### src/rtl/fast_core_pkg.sv
// fast_core_pkg
// Shared types and constants for the branch resolve queue that sits between
// the branch predictor and fast_core.
//   bq_state_t   : tracker FSM states (RUN, RECOVER)
//   bq_entry_t   : queue entry layout {pc, pred_taken} at the default PC width
//   BQ_CNT_WIDTH : width of the saturating statistics counters
package fast_core_pkg;

    localparam int unsigned BQ_CNT_WIDTH = 16;
    localparam int unsigned BQ_PC_WIDTH  = 32;

    typedef enum logic {
        RUN     = 1'b0,
        RECOVER = 1'b1
    } bq_state_t;

    // Default-width entry layout; the top declares the same layout sized by
    // its own PC_WIDTH parameter.
    typedef struct packed {
        logic [BQ_PC_WIDTH-1:0] pc;
        logic                   pred_taken;
    } bq_entry_t;

endpackage

### src/rtl/bq_fifo.sv
// bq_fifo
// Parameterised circular buffer used as the in-order branch queue.
// Ports:
//   clk, rst           : clock, asynchronous active-high reset
//   push, push_data    : write push_data at the tail (ignored when full)
//   pop                : drop the head entry (ignored when empty)
//   flush              : discard everything (head snaps to tail); wins over push/pop
//   head_data          : oldest entry, valid when !empty
//   count, full, empty : occupancy status
module bq_fifo #(
    parameter int unsigned DEPTH = 8,
    parameter int unsigned WIDTH = 33
) (
    input  logic                   clk,
    input  logic                   rst,
    input  logic                   push,
    input  logic [WIDTH-1:0]       push_data,
    input  logic                   pop,
    input  logic                   flush,
    output logic [WIDTH-1:0]       head_data,
    output logic [$clog2(DEPTH):0] count,
    output logic                   full,
    output logic                   empty
);

    localparam int unsigned PW = $clog2(DEPTH);

    logic [WIDTH-1:0] mem [DEPTH];
    logic [PW-1:0]    head_ptr;
    logic [PW-1:0]    tail_ptr;
    logic             do_push;
    logic             do_pop;

    assign full      = (count == (PW+1)'(DEPTH));
    assign empty     = (count == '0);
    assign do_push   = push && !full && !flush;
    assign do_pop    = pop && !empty && !flush;
    assign head_data = mem[head_ptr];

    // Payload storage carries no reset; only the pointers define validity.
    always_ff @(posedge clk) begin
        if (do_push) begin
            mem[tail_ptr] <= push_data;
        end
    end

    // DEPTH is a power of two, so the pointers wrap by natural overflow.
    always_ff @(posedge clk or posedge rst) begin
        if (rst) begin
            head_ptr <= '0;
            tail_ptr <= '0;
            count    <= '0;
        end else if (flush) begin
            head_ptr <= tail_ptr;
            count    <= '0;
        end else begin
            if (do_push) begin
                tail_ptr <= tail_ptr + 1'b1;
            end
            if (do_pop) begin
                head_ptr <= head_ptr + 1'b1;
            end
            case ({do_push, do_pop})
                2'b10:   count <= count + 1'b1;
                2'b01:   count <= count - 1'b1;
                default: count <= count;
            endcase
        end
    end

endmodule

### src/rtl/branch_resolve_queue.sv
// branch_resolve_queue
// In-order tracker of predicted branches. Compares each fast_core resolution
// against the oldest entry, drives the predictor update port and, on a
// mispredict, pulses recovery_trigger, flushes the queue and blocks
// allocation for RECOVER_CYCLES cycles.
// Ports:
//   clk, rst                                : clock, asynchronous active-high reset
//   alloc_valid/alloc_pc/alloc_pred_taken   : new predicted branch from the front end
//   alloc_ready                             : allocation accepted when valid && ready
//   branch_resolved/branch_taken            : in-order resolution pulse from fast_core
//   recovery_trigger                        : one-cycle mispredict pulse
//   update_valid/pc/taken/correct           : registered predictor update
//   occupancy                               : live entries
//   mispredict_count/resolved_count         : saturating statistics
//   orphan_err                              : sticky resolution-without-entry flag
module branch_resolve_queue
    import fast_core_pkg::*;
#(
    parameter int unsigned DEPTH          = 8,
    parameter int unsigned PC_WIDTH       = 32,
    parameter int unsigned RECOVER_CYCLES = 2
) (
    input  logic                    clk,
    input  logic                    rst,
    input  logic                    alloc_valid,
    input  logic [PC_WIDTH-1:0]     alloc_pc,
    input  logic                    alloc_pred_taken,
    output logic                    alloc_ready,
    input  logic                    branch_resolved,
    input  logic                    branch_taken,
    output logic                    recovery_trigger,
    output logic                    update_valid,
    output logic [PC_WIDTH-1:0]     update_pc,
    output logic                    update_taken,
    output logic                    update_correct,
    output logic [$clog2(DEPTH):0]  occupancy,
    output logic [BQ_CNT_WIDTH-1:0] mispredict_count,
    output logic [BQ_CNT_WIDTH-1:0] resolved_count,
    output logic                    orphan_err
);

    localparam int unsigned RCW = $clog2(RECOVER_CYCLES + 1);

    typedef struct packed {
        logic [PC_WIDTH-1:0] pc;
        logic                pred_taken;
    } entry_t;

    bq_state_t        state;
    logic [RCW-1:0]   recover_cnt;
    entry_t           push_entry;
    entry_t           head_entry;
    logic             fifo_full;
    logic             fifo_empty;
    logic             resolve_hit;
    logic             orphan_evt;
    logic             mispredict;
    logic             push;

    assign push_entry = '{pc: alloc_pc, pred_taken: alloc_pred_taken};

    // alloc_ready depends only on registered state (plus reset so it reads 0
    // while rst is held). During RECOVER the queue is always empty, so a
    // resolution there has no entry to match and is treated as an orphan.
    assign alloc_ready = !rst && (state == RUN) && !fifo_full;
    assign resolve_hit = branch_resolved && (state == RUN) && !fifo_empty;
    assign orphan_evt  = branch_resolved && !resolve_hit;
    assign mispredict  = resolve_hit && (head_entry.pred_taken != branch_taken);
    // An allocation accepted on the mispredict cycle is younger than the
    // failing branch, so it is dropped together with the flush.
    assign push        = alloc_valid && alloc_ready && !mispredict;

    bq_fifo #(
        .DEPTH (DEPTH),
        .WIDTH ($bits(entry_t))
    ) u_fifo (
        .clk       (clk),
        .rst       (rst),
        .push      (push),
        .push_data (push_entry),
        .pop       (resolve_hit),
        .flush     (mispredict),
        .head_data (head_entry),
        .count     (occupancy),
        .full      (fifo_full),
        .empty     (fifo_empty)
    );

    // Recovery FSM: loading RECOVER_CYCLES and leaving when the counter is
    // at 1 gives exactly RECOVER_CYCLES cycles with allocation blocked.
    always_ff @(posedge clk or posedge rst) begin
        if (rst) begin
            state       <= RUN;
            recover_cnt <= '0;
        end else if (mispredict) begin
            state       <= RECOVER;
            recover_cnt <= RCW'(RECOVER_CYCLES);
        end else if (state == RECOVER) begin
            if (recover_cnt <= RCW'(1)) begin
                state       <= RUN;
                recover_cnt <= '0;
            end else begin
                recover_cnt <= recover_cnt - 1'b1;
            end
        end
    end

    // Update port and mispredict pulse are single-cycle registered strobes;
    // payload fields are zeroed when no resolution happened.
    always_ff @(posedge clk or posedge rst) begin
        if (rst) begin
            update_valid     <= 1'b0;
            update_pc        <= '0;
            update_taken     <= 1'b0;
            update_correct   <= 1'b0;
            recovery_trigger <= 1'b0;
        end else begin
            update_valid     <= resolve_hit;
            update_pc        <= resolve_hit ? head_entry.pc : '0;
            update_taken     <= resolve_hit && branch_taken;
            update_correct   <= resolve_hit && !mispredict;
            recovery_trigger <= mispredict;
        end
    end

    // Saturating statistics and the sticky orphan flag.
    always_ff @(posedge clk or posedge rst) begin
        if (rst) begin
            resolved_count   <= '0;
            mispredict_count <= '0;
            orphan_err       <= 1'b0;
        end else begin
            if (resolve_hit && (resolved_count != '1)) begin
                resolved_count <= resolved_count + 1'b1;
            end
            if (mispredict && (mispredict_count != '1)) begin
                mispredict_count <= mispredict_count + 1'b1;
            end
            if (orphan_evt) begin
                orphan_err <= 1'b1;
            end
        end
    end

endmodule
### config.mk
export PLATFORM = ihp-sg13g2
export DESIGN_NAME = branch_resolve_queue
export DESIGN_NICKNAME = d
export VERILOG_FILES = /design/src/rtl/fast_core_pkg.sv /design/src/rtl/bq_fifo.sv /design/src/rtl/branch_resolve_queue.sv
export SDC_FILE = /design/constraint.sdc
export NUM_CORES = 1
export LEC_CHECK = 0
export ABC_CLOCK_PERIOD_IN_PS = 3300
export BUFFER_PORTS_ARGS = -buffer_cell sg13g2_buf_2
export CELL_PAD_IN_SITES_DETAIL_PLACEMENT = 0
export CELL_PAD_IN_SITES_GLOBAL_PLACEMENT = 1
export CORE_MARGIN = 20
export CORE_UTILIZATION = 45
export CTS_CLUSTER_SIZE = 6
export DETAILED_ROUTE_END_ITERATION = 16
export PLACE_DENSITY_LB_ADDON = 0.1
export RECOVER_POWER = 100
export SYNTH_ARGS = -nofsm -noshare
export SYNTH_HDL_FRONTEND = slang
export SYNTH_SLANG_ARGS = --single-unit
export TNS_END_PERCENT = 5
### constraint.sdc
create_clock -name clk -period 3.3 [get_ports clk]
set_input_delay 0.99 -clock clk [delete_from_list [all_inputs] [get_ports clk]]
set_output_delay 0.99 -clock clk [all_outputs]
set_load 0.05 [all_outputs]
==> results of run 1 <==
## critical path, cell delays in order, from the launching register on
cell	delay [ns]
dfrbpq_1	0.21
buf_1	0.28
mux2_1	0.18
nor3_1	0.04
nor4_1	0.29
mux2_1	0.21
inv_1	0.12
buf_1	0.14
nor4_1	0.21
buf_1	0.31
buf_1	0.33
mux2_1	0.23
## cell families after synthesis
family,count (synthesis),share of synthesized area
xor gates and xnor gates,33,0.01674
AOI/OAI and AO/OA,52,0.01756
DFF,346,0.5922
and+or+nand+nor,171,0.05351
buffers and inverters,130,0.06073
other,1,0.0002536
muxes,338,0.2590
## placed cells by master, fill, tap and decap left out, types with 5 or more instances in the layout
cell / instances
nor4_1: 12
buf_1: 177
xor2_1: 9
a21oi_1: 38
mux4_1: 64
inv_1: 20
xnor2_1: 24
a21o_1: 6
tiehi: 264
nor2_1: 9
mux2_1: 274
buf_2: 36
nor3_1: 18
dfrbpq_1: 346
nand3_1: 11
o21ai_1: 5
and3_1: 5
buf_16: 80
nand2_1: 89
## synth_stat cells (6+ instances only)
master | count | area share
nand3_1 | 11 | 0.0035
xor2_1 | 9 | 0.0046
xnor2_1 | 24 | 0.012
a21oi_1 | 38 | 0.012
mux2_1 | 273 | 0.17
buf_8 | 17 | 0.014
inv_1 | 19 | 0.0036
buf_1 | 65 | 0.016
nor2_1 | 9 | 0.0023
nand2_1 | 87 | 0.022
buf_2 | 7 | 0.0022
buf_16 | 13 | 0.021
mux4_1 | 64 | 0.085
a21o_1 | 6 | 0.0027
nor4_1 | 7 | 0.0027
nor3_1 | 18 | 0.0057
dfrbpq_1 | 346 | 0.59
## layout make-up
cell class	count	area [µm²]
timing repair buffer	214	1635
tie	264	1916
sequential	346	16950
fill	3229	28710
clock inverter	1	7.258
multi-input combinational	594	9861
inverter	23	134.3
clock buffer	81	3652
## worst max path at each step
stage / slack (ns) / from / to
2_1_floorplan: 0.68 / rst / mispredict_count[0]$_DFFE_PP0P_
3_3_place_gp: 0.53 / rst / u_fifo.mem[4][16]$_DFFE_PP_
3_5_place_dp: 0.51 / rst / u_fifo.mem[3][29]$_DFFE_PP_
4_1_cts: 0.84 / rst / alloc_ready
5_1_grt: 0.38 / u_fifo.head_ptr[0]$_DFFE_PP0P_ / u_fifo.mem[2][22]$_DFFE_PP_
6_report: 0.62 / u_fifo.head_ptr[0]$_DFFE_PP0P_ / u_fifo.mem[6][21]$_DFFE_PP_
## metrics by stage
stage	hold slack, ns	instance area [µm²]
finish	0.2842	34160
global route	0.3069	34160
CTS	0.2901	34370
detailed placement	0.2822	30710
global placement	0.2773	30710
floorplan	0.2718	30530
## where the power goes
part           total [mW]  switching (mW)  internal [mW]
sequential           8.74           0.613           8.13
combinational        3.86            1.78           2.08
clock                5.00            1.46           3.54
## layer usage
layer	wire length [µm]	GRT usage	vias up
Metal1	-	-	4798
Metal2	25500	0.1782	3963
Metal4	186	0	0
Metal5	0	0	-
Metal3	22520	0.1271	41
## state kept, by name (all words and copies together), names as in the netlist, 2 cells and up
register          count
u_fifo.mem          264
u_fifo.tail_ptr       3
resolved_count       16
mispredict_count     16
recover_cnt           2
u_fifo.count          4
u_fifo.head_ptr       3
update_pc            32
==> metrics.md, run 1 <==
| Metric | Value |
|---|---|
| R2r setup slk | `around 0.62 ns` |
| Crit Path Max Fanout | `8` |
| Initial DRC count | `258` |
| VDD IR-drop max | `0.008888 V` |
| Clock Latency Late Sink | `just under 0.4 ns` |
| Syn-to-layout area delta | `19.34%` |
| Post-Syn Instances | `1071` |
| Pre-Repair DR Iteration Count | `4` |
| Max cap viols | `0` |
| Max-slew violations | `0` |
| Antenna cell count | `0` |
| Die Wd | `292.2 µm` |
| Gpl congestion | `0.4820` |
| Hold Violations, Final | `0` |
| CTS sink cnt | `346` |
| Vias in the first global route | `9869` |
| Final Cycle Share | `0.8128` |
| Pre-CTS setup slack | `0.5085 ns` |
| Distinct cells, synth | `37` |
| Num ports | `112` |
| Post-cts gate resize count | `0` |
| # rows | `66` |
| Reg2reg end | `u_fifo.mem[6][21]$_DFFE_PP_` |
| PwrDens | `515.3 nW/µm²` |
| CP endpoint kind | `flop` |
| Share of cells above drive strength 1 | `0.08011` |
| Post-DRT Antenna Nets | `0` |
| Min-Delay Path Depth | `1` |
| Total Power | `around 18 mW` |
| Top FF cell, synth | `dfrbpq_1` |
| Hold Path Origin | `mispredict_count[2]$_DFFE_PP0P_` |
| Fin cells | `between 1500 and 2000` |
| Cell Count Post-Placement | `1441` |
| Clock tree buffer depth | `3` |
| CTS tree | `done` |
| Total number of tap cells | `0` |
| Die Footprint | `85380 µm²` |
| CTS Root Cell | `buf_8` |
| Htree depth | `4` |
| CP Class | `flop to flop` |
| WHS Endpoint | `mispredict_count[2]$_DFFE_PP0P_` |
| Initial antenna violation count | `0` |
| Via count | `~9000` |
| Clk slew on worst S/H paths | `0.02 ns` |
| Setup bufs post-CTS | `0` |
| Slew @ Worst Pin | `0.4924 ns` |
| Reg-to-Reg Start | `u_fifo.head_ptr[0]$_DFFE_PP0P_` |
| Routed WL | `48210 µm` |
| Die height | `between 200 and 300 µm` |
| Largest net degree at the start of global routing | `17` |
| WP data required | `3.57 ns` |
| Avg Vias per Cell | `5.779` |
| TritonCTS Buffers | `75` |
| TNS Setup | `0 ns` |
| Max-fanout violation count | `1` |
| Synth Cell Area | `~29000 µm²` |
| First-pass GRT wire length | `73530 µm` |
| Relative slew slack | `0.8036` |
| Nets@finish | `1556` |
| Fin util | `0.5433` |
| I/O Buffers | `111` |
| Crit path time final | `between 2 and 3 ns` |
| Drc violations | `0` |
| HPWL Detailed | `34560 µm` |
| Number of synthesis warnings | `1` |
| Routed wire length per instance | `31.65 µm` |
| Gr usage total | `0.07508` |
| RSZ-0062 raised after global routing | `no` |
| Worst Slack Setup Final | `between 0.6 and 0.7 ns` |
| Hold/Removal Path Class | `flop to flop` |
| Pleak | `2041 nW` |
| Failing checks | `fanout limit` |
| Setup crit start kind | `flop` |
| Arrival @ worst endpoint | `2.96 ns` |
| Starting density of the core | `0.4552` |
| Worst r2r path cells | `11` |
| Core ar. | `62870 µm²` |
| Post-Syn Area per Cell | `approximately 27 µm²` |
| Synth Register Bits | `between 300 and 400` |
| Clk_skew | `0.006045 ns` |
| Sequential share of the synthesized area | `0.5922` |
| Max Freq | `372.8 MHz` |
| Final setup violation count | `0` |
| Outcome | `complete, but fails checks` |
| # hold bufs at CTS | `0` |
| Grt total ovfl | `0` |
No activity file was read; power rests on OpenSTA's default activity.
==> run 2: changes to the inputs <==
ABC_AREA = 1   (was unset)
ABC_CLOCK_PERIOD_IN_PS = 2600   (was 3300)
clock period = 2.6 ns   (was 3.3 ns; I/O delays follow)
==> metrics.md, run 2 <==
| Metric | Value |
|---|---|
| Slew @ Worst Pin | `0.4041 ns` |
| CTS tree | `done` |
| Clock tree buffer depth | `3` |
| Max Freq | `450.2 MHz` |
| I/O Buffers | `111` |
| Top post-synthesis cells by area | `dfrbpq_1 (60%), a21oi_1 (6.9%), o21ai_1 (6.7%)` |
| Most common cell after layout, fill and taps aside | `dfrbpq_1` |
| Via count | `11760` |
| Gpl congestion | `0.4931` |
| CP Class | `flop to flop` |
| Multi-input gate area | `about 9000 µm²` |
| Share of cells above drive strength 1 | `0.07447` |
| Core ar. | `61330 µm²` |
| Top FF cell, synth | `dfrbpq_1` |
| Final setup violation count | `0` |
| Sequential share of the synthesized area | `0.6025` |
| RSZ-0062 raised after global routing | `no` |
| Routed WL | `53310 µm` |
| Max cap viols | `0` |
| Syn-to-layout area delta | `23.06%` |
| Crit path time final | `2.221 ns` |
| Post-DRT Antenna Nets | `0` |
| Outcome | `complete, but fails checks` |
| Nets@finish | `2168` |
| Synth Cell Area | `28130 µm²` |
| Number of synthesis warnings | `1` |
| CP endpoint kind | `flop` |
| Largest net degree at the start of global routing | `17` |
| Largest registers | `u_fifo.mem: 264 flops, update_pc: 32 flops` |
| Cell taking the most area after synthesis | `dfrbpq_1` |
| Gr usage total | `0.08258` |
| Distinct cells, synth | `29` |
| Area share of the largest cell type after synthesis | `0.6025` |
| PwrDens | `628.0 nW/µm²` |
| Post-Syn Area per Cell | `roughly 17 µm²` |
| Most flops, register | `u_fifo.mem` |
| Highest-count cells in the layout ignoring fill and taps | `dfrbpq_1 (346), tiehi (264), buf_1 (236), a21oi_1 (216), o21ai_1 (209)` |
| Starting density of the core | `0.4588` |
| # rows | `65` |
| Pre-Repair DR Iteration Count | `4` |
| Fillers | `approximately 3400` |
| Worst path cell trace | `buf_1, nand2_2, nor2_1, nor2_2, nand2_1, nand2_1, nand2_2, a21oi_1, inv_1, nand2_2, inv_4, nand2_2, nor3_2, buf_2, buf_1, nor2_1, a21oi_1` |
| Die Wd | `290.0 µm` |
| Clk_skew | `0.01048 ns` |
| Area occupied by registers | `16950 µm²` |
| Setup bufs post-CTS | `0` |
| Setup crit start kind | `flop` |
| Final Cycle Share | `0.8544` |
| Pleak | `roughly 1900 nW` |
| Die Footprint | `84120 µm²` |
| Arrival @ worst endpoint | `2.49 ns` |
| Failing checks | `fanout limit` |
| Fin util | `0.5645` |
| CTS sink cnt | `346` |
| First-pass GRT wire length | `83350 µm` |
| Crit path top cell by count | `nand2_2` |
| TNS Setup | `0 ns` |
| Total number of tap cells | `0` |
| HPWL Detailed | `40190 µm` |
| Post-synth top cells | `dfrbpq_1 (346), a21oi_1 (215), o21ai_1 (209)` |
| Post-Syn Instances | `1608` |
| Antenna cell count | `0` |
| Pre-CTS setup slack | `0.1940 ns` |
| Num ports | `112` |
| Initial DRC count | `447` |
| Drc violations | `0` |
| Max-fanout violation count | `1` |
| Max-slew violations | `0` |
| Cell with the most instances after synthesis | `dfrbpq_1` |
| TritonCTS Buffers | `75` |
| Die height | `290.0 µm` |
| Max FFs per register | `264` |
| Hold/Removal Path Class | `flop to flop` |
| Avg Vias per Cell | `5.507` |
| WP data required | `2.86 ns` |
| R2r setup slk | `around 0.38 ns` |
| Crit Path Max Fanout | `8` |
| Slowest stage cell, crit path | `dfrbpq_1` |
| Grt total ovfl | `0` |
| Synth Register Bits | `346` |
| Htree depth | `4` |
| Clk slew on worst S/H paths | `0.02 ns` |
| Post-cts gate resize count | `0` |
| Initial antenna violation count | `0` |
| CTS Root Cell | `buf_8` |
| Clock Latency Late Sink | `0.39 ns` |
| Max incr delay on CP | `0.29 ns` |
| Hold Violations, Final | `0` |
| Vias in the first global route | `12500` |
| # hold bufs at CTS | `0` |
| VDD IR-drop max | `0.01136 V` |
| Relative slew slack | `0.8388` |
| Worst Slack Setup Final | `0.3786 ns` |
| Routed wire length per instance | `between 20 and 25 µm` |
-- run 2: cell count changes after synthesis, moves of 15 or more --
cell / delta
buf_1: -17
nand2_1: +95
buf_2: +15
and3_1: +27
inv_1: +118
nand3_1: +79
mux4_1: -64
mux2_1: -273
nor2_1: +141
o21ai_1: +204
a22oi_1: +49
a21oi_1: +177
-- run 2: logic make-up after synthesis --
logic type	after synthesis	share of synthesized area
AND/OR/NAND/NOR	501	0.1467
flip-flops	346	0.6025
other	1	0.0002580
AO/OA/AOI/OAI	484	0.1610
XOR/XNOR	26	0.01342
buffers and inverters	250	0.07610
-- run 2: final timing paths --
check,from,end,cells after the start
max,u_fifo.head_ptr[1]$_DFFE_PP0P_,u_fifo.mem[2][8]$_DFFE_PP_,17
min reg2reg,u_fifo.mem[7][15]$_DFFE_PP_,u_fifo.mem[7][15]$_DFFE_PP_,2
max in group asynchronous,rst,update_pc[17]$_DFF_PP0_,6
min in group asynchronous,rst,mispredict_count[4]$_DFFE_PP0P_,3
max reg2reg,u_fifo.head_ptr[1]$_DFFE_PP0P_,u_fifo.mem[2][8]$_DFFE_PP_,17
min,u_fifo.mem[7][15]$_DFFE_PP_,u_fifo.mem[7][15]$_DFFE_PP_,2
-- run 2: layer usage --
| layer | global-route usage | vias up | wire [µm] |
|---|---|---|---|
| Metal1 | - | 6461 | - |
| Metal2 | 0.1848 | 5227 | 26950 |
| Metal3 | 0.1486 | 70 | 26010 |
| Metal4 | 0 | 0 | 359 |
| Metal5 | 0 | - | 0 |
-- run 2: worst max-delay path, delay by kind of cell, from the launching register on --
kind	cells	cell delay, ns
flops	1	0.29
simple gates	10	0.95
buf+inv	5	0.72
compound gates	2	0.13
-- run 2: area by class of cell --
class                      instances  area share
timing repair buffer             290     0.06593
multi-input combinational       1011      0.2607
clock inverter                     1   0.0002096
inverter                         142     0.02269
clock buffer                      81      0.1055
tie                              264     0.05534
sequential                       346      0.4896
-- run 2: through the flow --
step	instances	instance area, µm²	total power, mW	hold slack [ns]
global route	2135	34620	22.79	0.3022
CTS	2135	34830	21.98	0.2883
finish	2135	34620	21.74	0.2869
detailed placement	2053	31170	15.58	0.2814
global placement	2053	31170	15.47	0.2781
floorplan	1871	30050	14.15	0.2648
-- run 2: power by group --
part / total, mW / switching (mW) / internal (mW)
logic: 4.44 / 2.90 / 1.54
clock network: 6.34 / 1.85 / 4.49
registers: 11.0 / 0.698 / 10.3
total: 21.7 / 5.45 / 16.3
==> run 3: changes to the inputs <==
BUFFER_PORTS_ARGS = -buffer_cell sg13g2_buf_4   (was -buffer_cell sg13g2_buf_2)
CORE_UTILIZATION = 25   (was 45)
==> metrics.md, run 3 (synthesized netlist as in run 2, its figures left out) <==
| Metric | Value |
|---|---|
| Outcome | `complete, but fails checks` |
| Failing checks | `fanout limit` |
| First-pass GRT wire length | `approximately 94000 µm` |
| Finished Cell Area | `34860 µm²` |
| Arrival @ worst endpoint | `1.55 ns` |
| Pre-CTS setup slack | `approximately 0.23 ns` |
| VDD IR-drop max | `between 0.01 and 0.015 V` |
| Metal4 wire len | `111 µm` |
| Hold Violations, Final | `0` |
| TNS Setup | `0 ns` |
| Largest net degree at the start of global routing | `17` |
| Num ports | `112` |
| Avg Vias per Cell | `between 5 and 6` |
| Initial DRC count | `350` |
| Starting density of the core | `0.2524` |
| Initial antenna violation count | `0` |
| PwrDens | `631.8 nW/µm²` |
| # rows | `~90` |
| CP endpoint kind | `output pin` |
| Most flops, register | `u_fifo.mem` |
| Fin util | `0.3128` |
| Die Wd | `~380 µm` |
| Post-DRT Antenna Nets | `0` |
| CTS sink cnt | `between 300 and 400` |
| Core ar. | `between 100000 and 150000 µm²` |
| Fin cells | `around 2100` |
| Max-fanout violation count | `1` |
| Max Freq | `429.1 MHz` |
| Pleak | `~5000 nW` |
| Crit Path Max Fanout | `8` |
| Largest registers | `u_fifo.mem: 264 flops, update_pc: 32 flops` |
| Clk_skew | `0.01015 ns` |
| I/O Buffers | `between 100 and 150` |
| Setup bufs post-CTS | `0` |
| Setup crit start kind | `primary input` |
| Die height | `375.5 µm` |
| Gpl congestion | `a little over 0.5` |
| Gr usage total | `0.05866` |
| Routed WL | `62280 µm` |
| Relative slew slack | `0.8557` |
| Slew @ Worst Pin | `about 0.36 ns` |
| Total Power | `22.02 mW` |
| Clock tree buffer depth | `3` |
| CTS tree | `done` |
| Clk slew on worst S/H paths | `0.02 ns` |
| Final setup violation count | `0` |
| Fillers | `7374` |
| # hold bufs at CTS | `0` |
| CP top delay family | `buffers and inverters` |
| Worst Slack Setup Final | `0.2696 ns` |
| Antenna cell count | `0` |
| Total number of tap cells | `0` |
| Drc violations | `0` |
| Post-cts gate resize count | `0` |
| Vias in the first global route | `between 10000 and 15000` |
| WP data required | `approximately 1.8 ns` |
| CTS Root Cell | `buf_16` |
| Crit path top cell by count | `inv_1` |
| Hold/Removal Path Class | `flop to flop` |
| Placed Instance Area | `31740 µm²` |
| Highest-count cells in the layout ignoring fill and taps | `dfrbpq_1 (346), tiehi (264), buf_1 (234), a21oi_1 (215), o21ai_1 (209)` |
| Max cap viols | `0` |
| Worst path cell trace | `dlygate4sd2_1, inv_1, nand3_1, inv_1, buf_1` |
| Max incr delay on CP | `about 0.21 ns` |
| HPWL Detailed | `between 40000 and 50000 µm` |
| Routed wire length per instance | `slightly below 30 µm` |
| Clock Latency Late Sink | `~0.33 ns` |
| Die Footprint | `between 100000 and 150000 µm²` |
| Hold WS | `0.2777 ns` |
| CP bufs+invs | `4` |
| Most common cell after layout, fill and taps aside | `dfrbpq_1` |
| WL Metal2 | `around 32000 µm` |
| Crit path time final | `2.330 ns` |
| Via count | `~12000` |
| CP Class | `primary input to output pin` |
| RSZ-0062 raised after global routing | `no` |
| Htree depth | `4` |
| Nets@finish | `2169` |
| Final Cycle Share | `0.8963` |
| Share of cells above drive strength 1 | `0.07584` |
| Syn-to-layout area delta | `23.90%` |
| TritonCTS Buffers | `75` |
| Pre-Repair DR Iteration Count | `4` |
| Grt total ovfl | `0` |
| Max-slew violations | `0` |
| DR WL Metal3 | `just over 30000 µm` |
| Cell Count Post-Placement | `2054` |
| Slowest stage cell, crit path | `buf_1` |
| Max FFs per register | `264` |
## run 3: cell types whose count changed in the layout (fill, tap and decap cells not counted), sizes merged
| cell | change |
|---|---|
| buf | -1 |
| dlygate4sd2 | +2 |
## run 3: final timing paths
kind | start | to | slack [ns] | cells after the start
setup / recovery | rst | alloc_ready | 0.27 | 5
hold / removal | orphan_err$_DFFE_PP0P_ | orphan_err$_DFFE_PP0P_ | 0.28 | 1
setup reg to reg | u_fifo.head_ptr[1]$_DFFE_PP0P_ | u_fifo.mem[4][22]$_DFFE_PP_ | 0.38 | 18
hold reg to reg | orphan_err$_DFFE_PP0P_ | orphan_err$_DFFE_PP0P_ | 0.28 | 1
max in group asynchronous | rst | update_pc[26]$_DFF_PP0_ | 0.40 | 6
min in group asynchronous | rst | mispredict_count[0]$_DFFE_PP0P_ | 0.97 | 2
## run 3: area by class of cell
type                    instances  area [µm²]  area share
inverters                     142       796.5     0.02285
tie cells                     264        1916     0.05497
clock buffers                  81        3674      0.1054
flip-flops and latches        346       16950      0.4863
multi-input cells            1011        9028      0.2590
clock inverters                 1       7.258   0.0002082
repair buffers                291        2486     0.07131
## run 3: worst register-to-register path: cells and delay by family (launching register included)
family / cells / stage delay, ns
compound gates: 2 / 0.12
buf+inv: 6 / 0.83
flops: 1 / 0.22
simple gates: 10 / 0.92
## run 3: report_power, final
group	switching, mW	internal [mW]	total (mW)
clock	1.94	4.52	6.46
combinational	3.03	1.58	4.60
sequential	0.705	10.3	11.0
total	5.67	16.3	22.0
## run 3: layer usage
metal   vias up  GRT usage  part of all wire
Metal4        0          0            0.0018
Metal5        -          0                 0
Metal2     5334     0.1313              0.51
Metal3       38     0.1053              0.48
Metal1     6473          -                 -
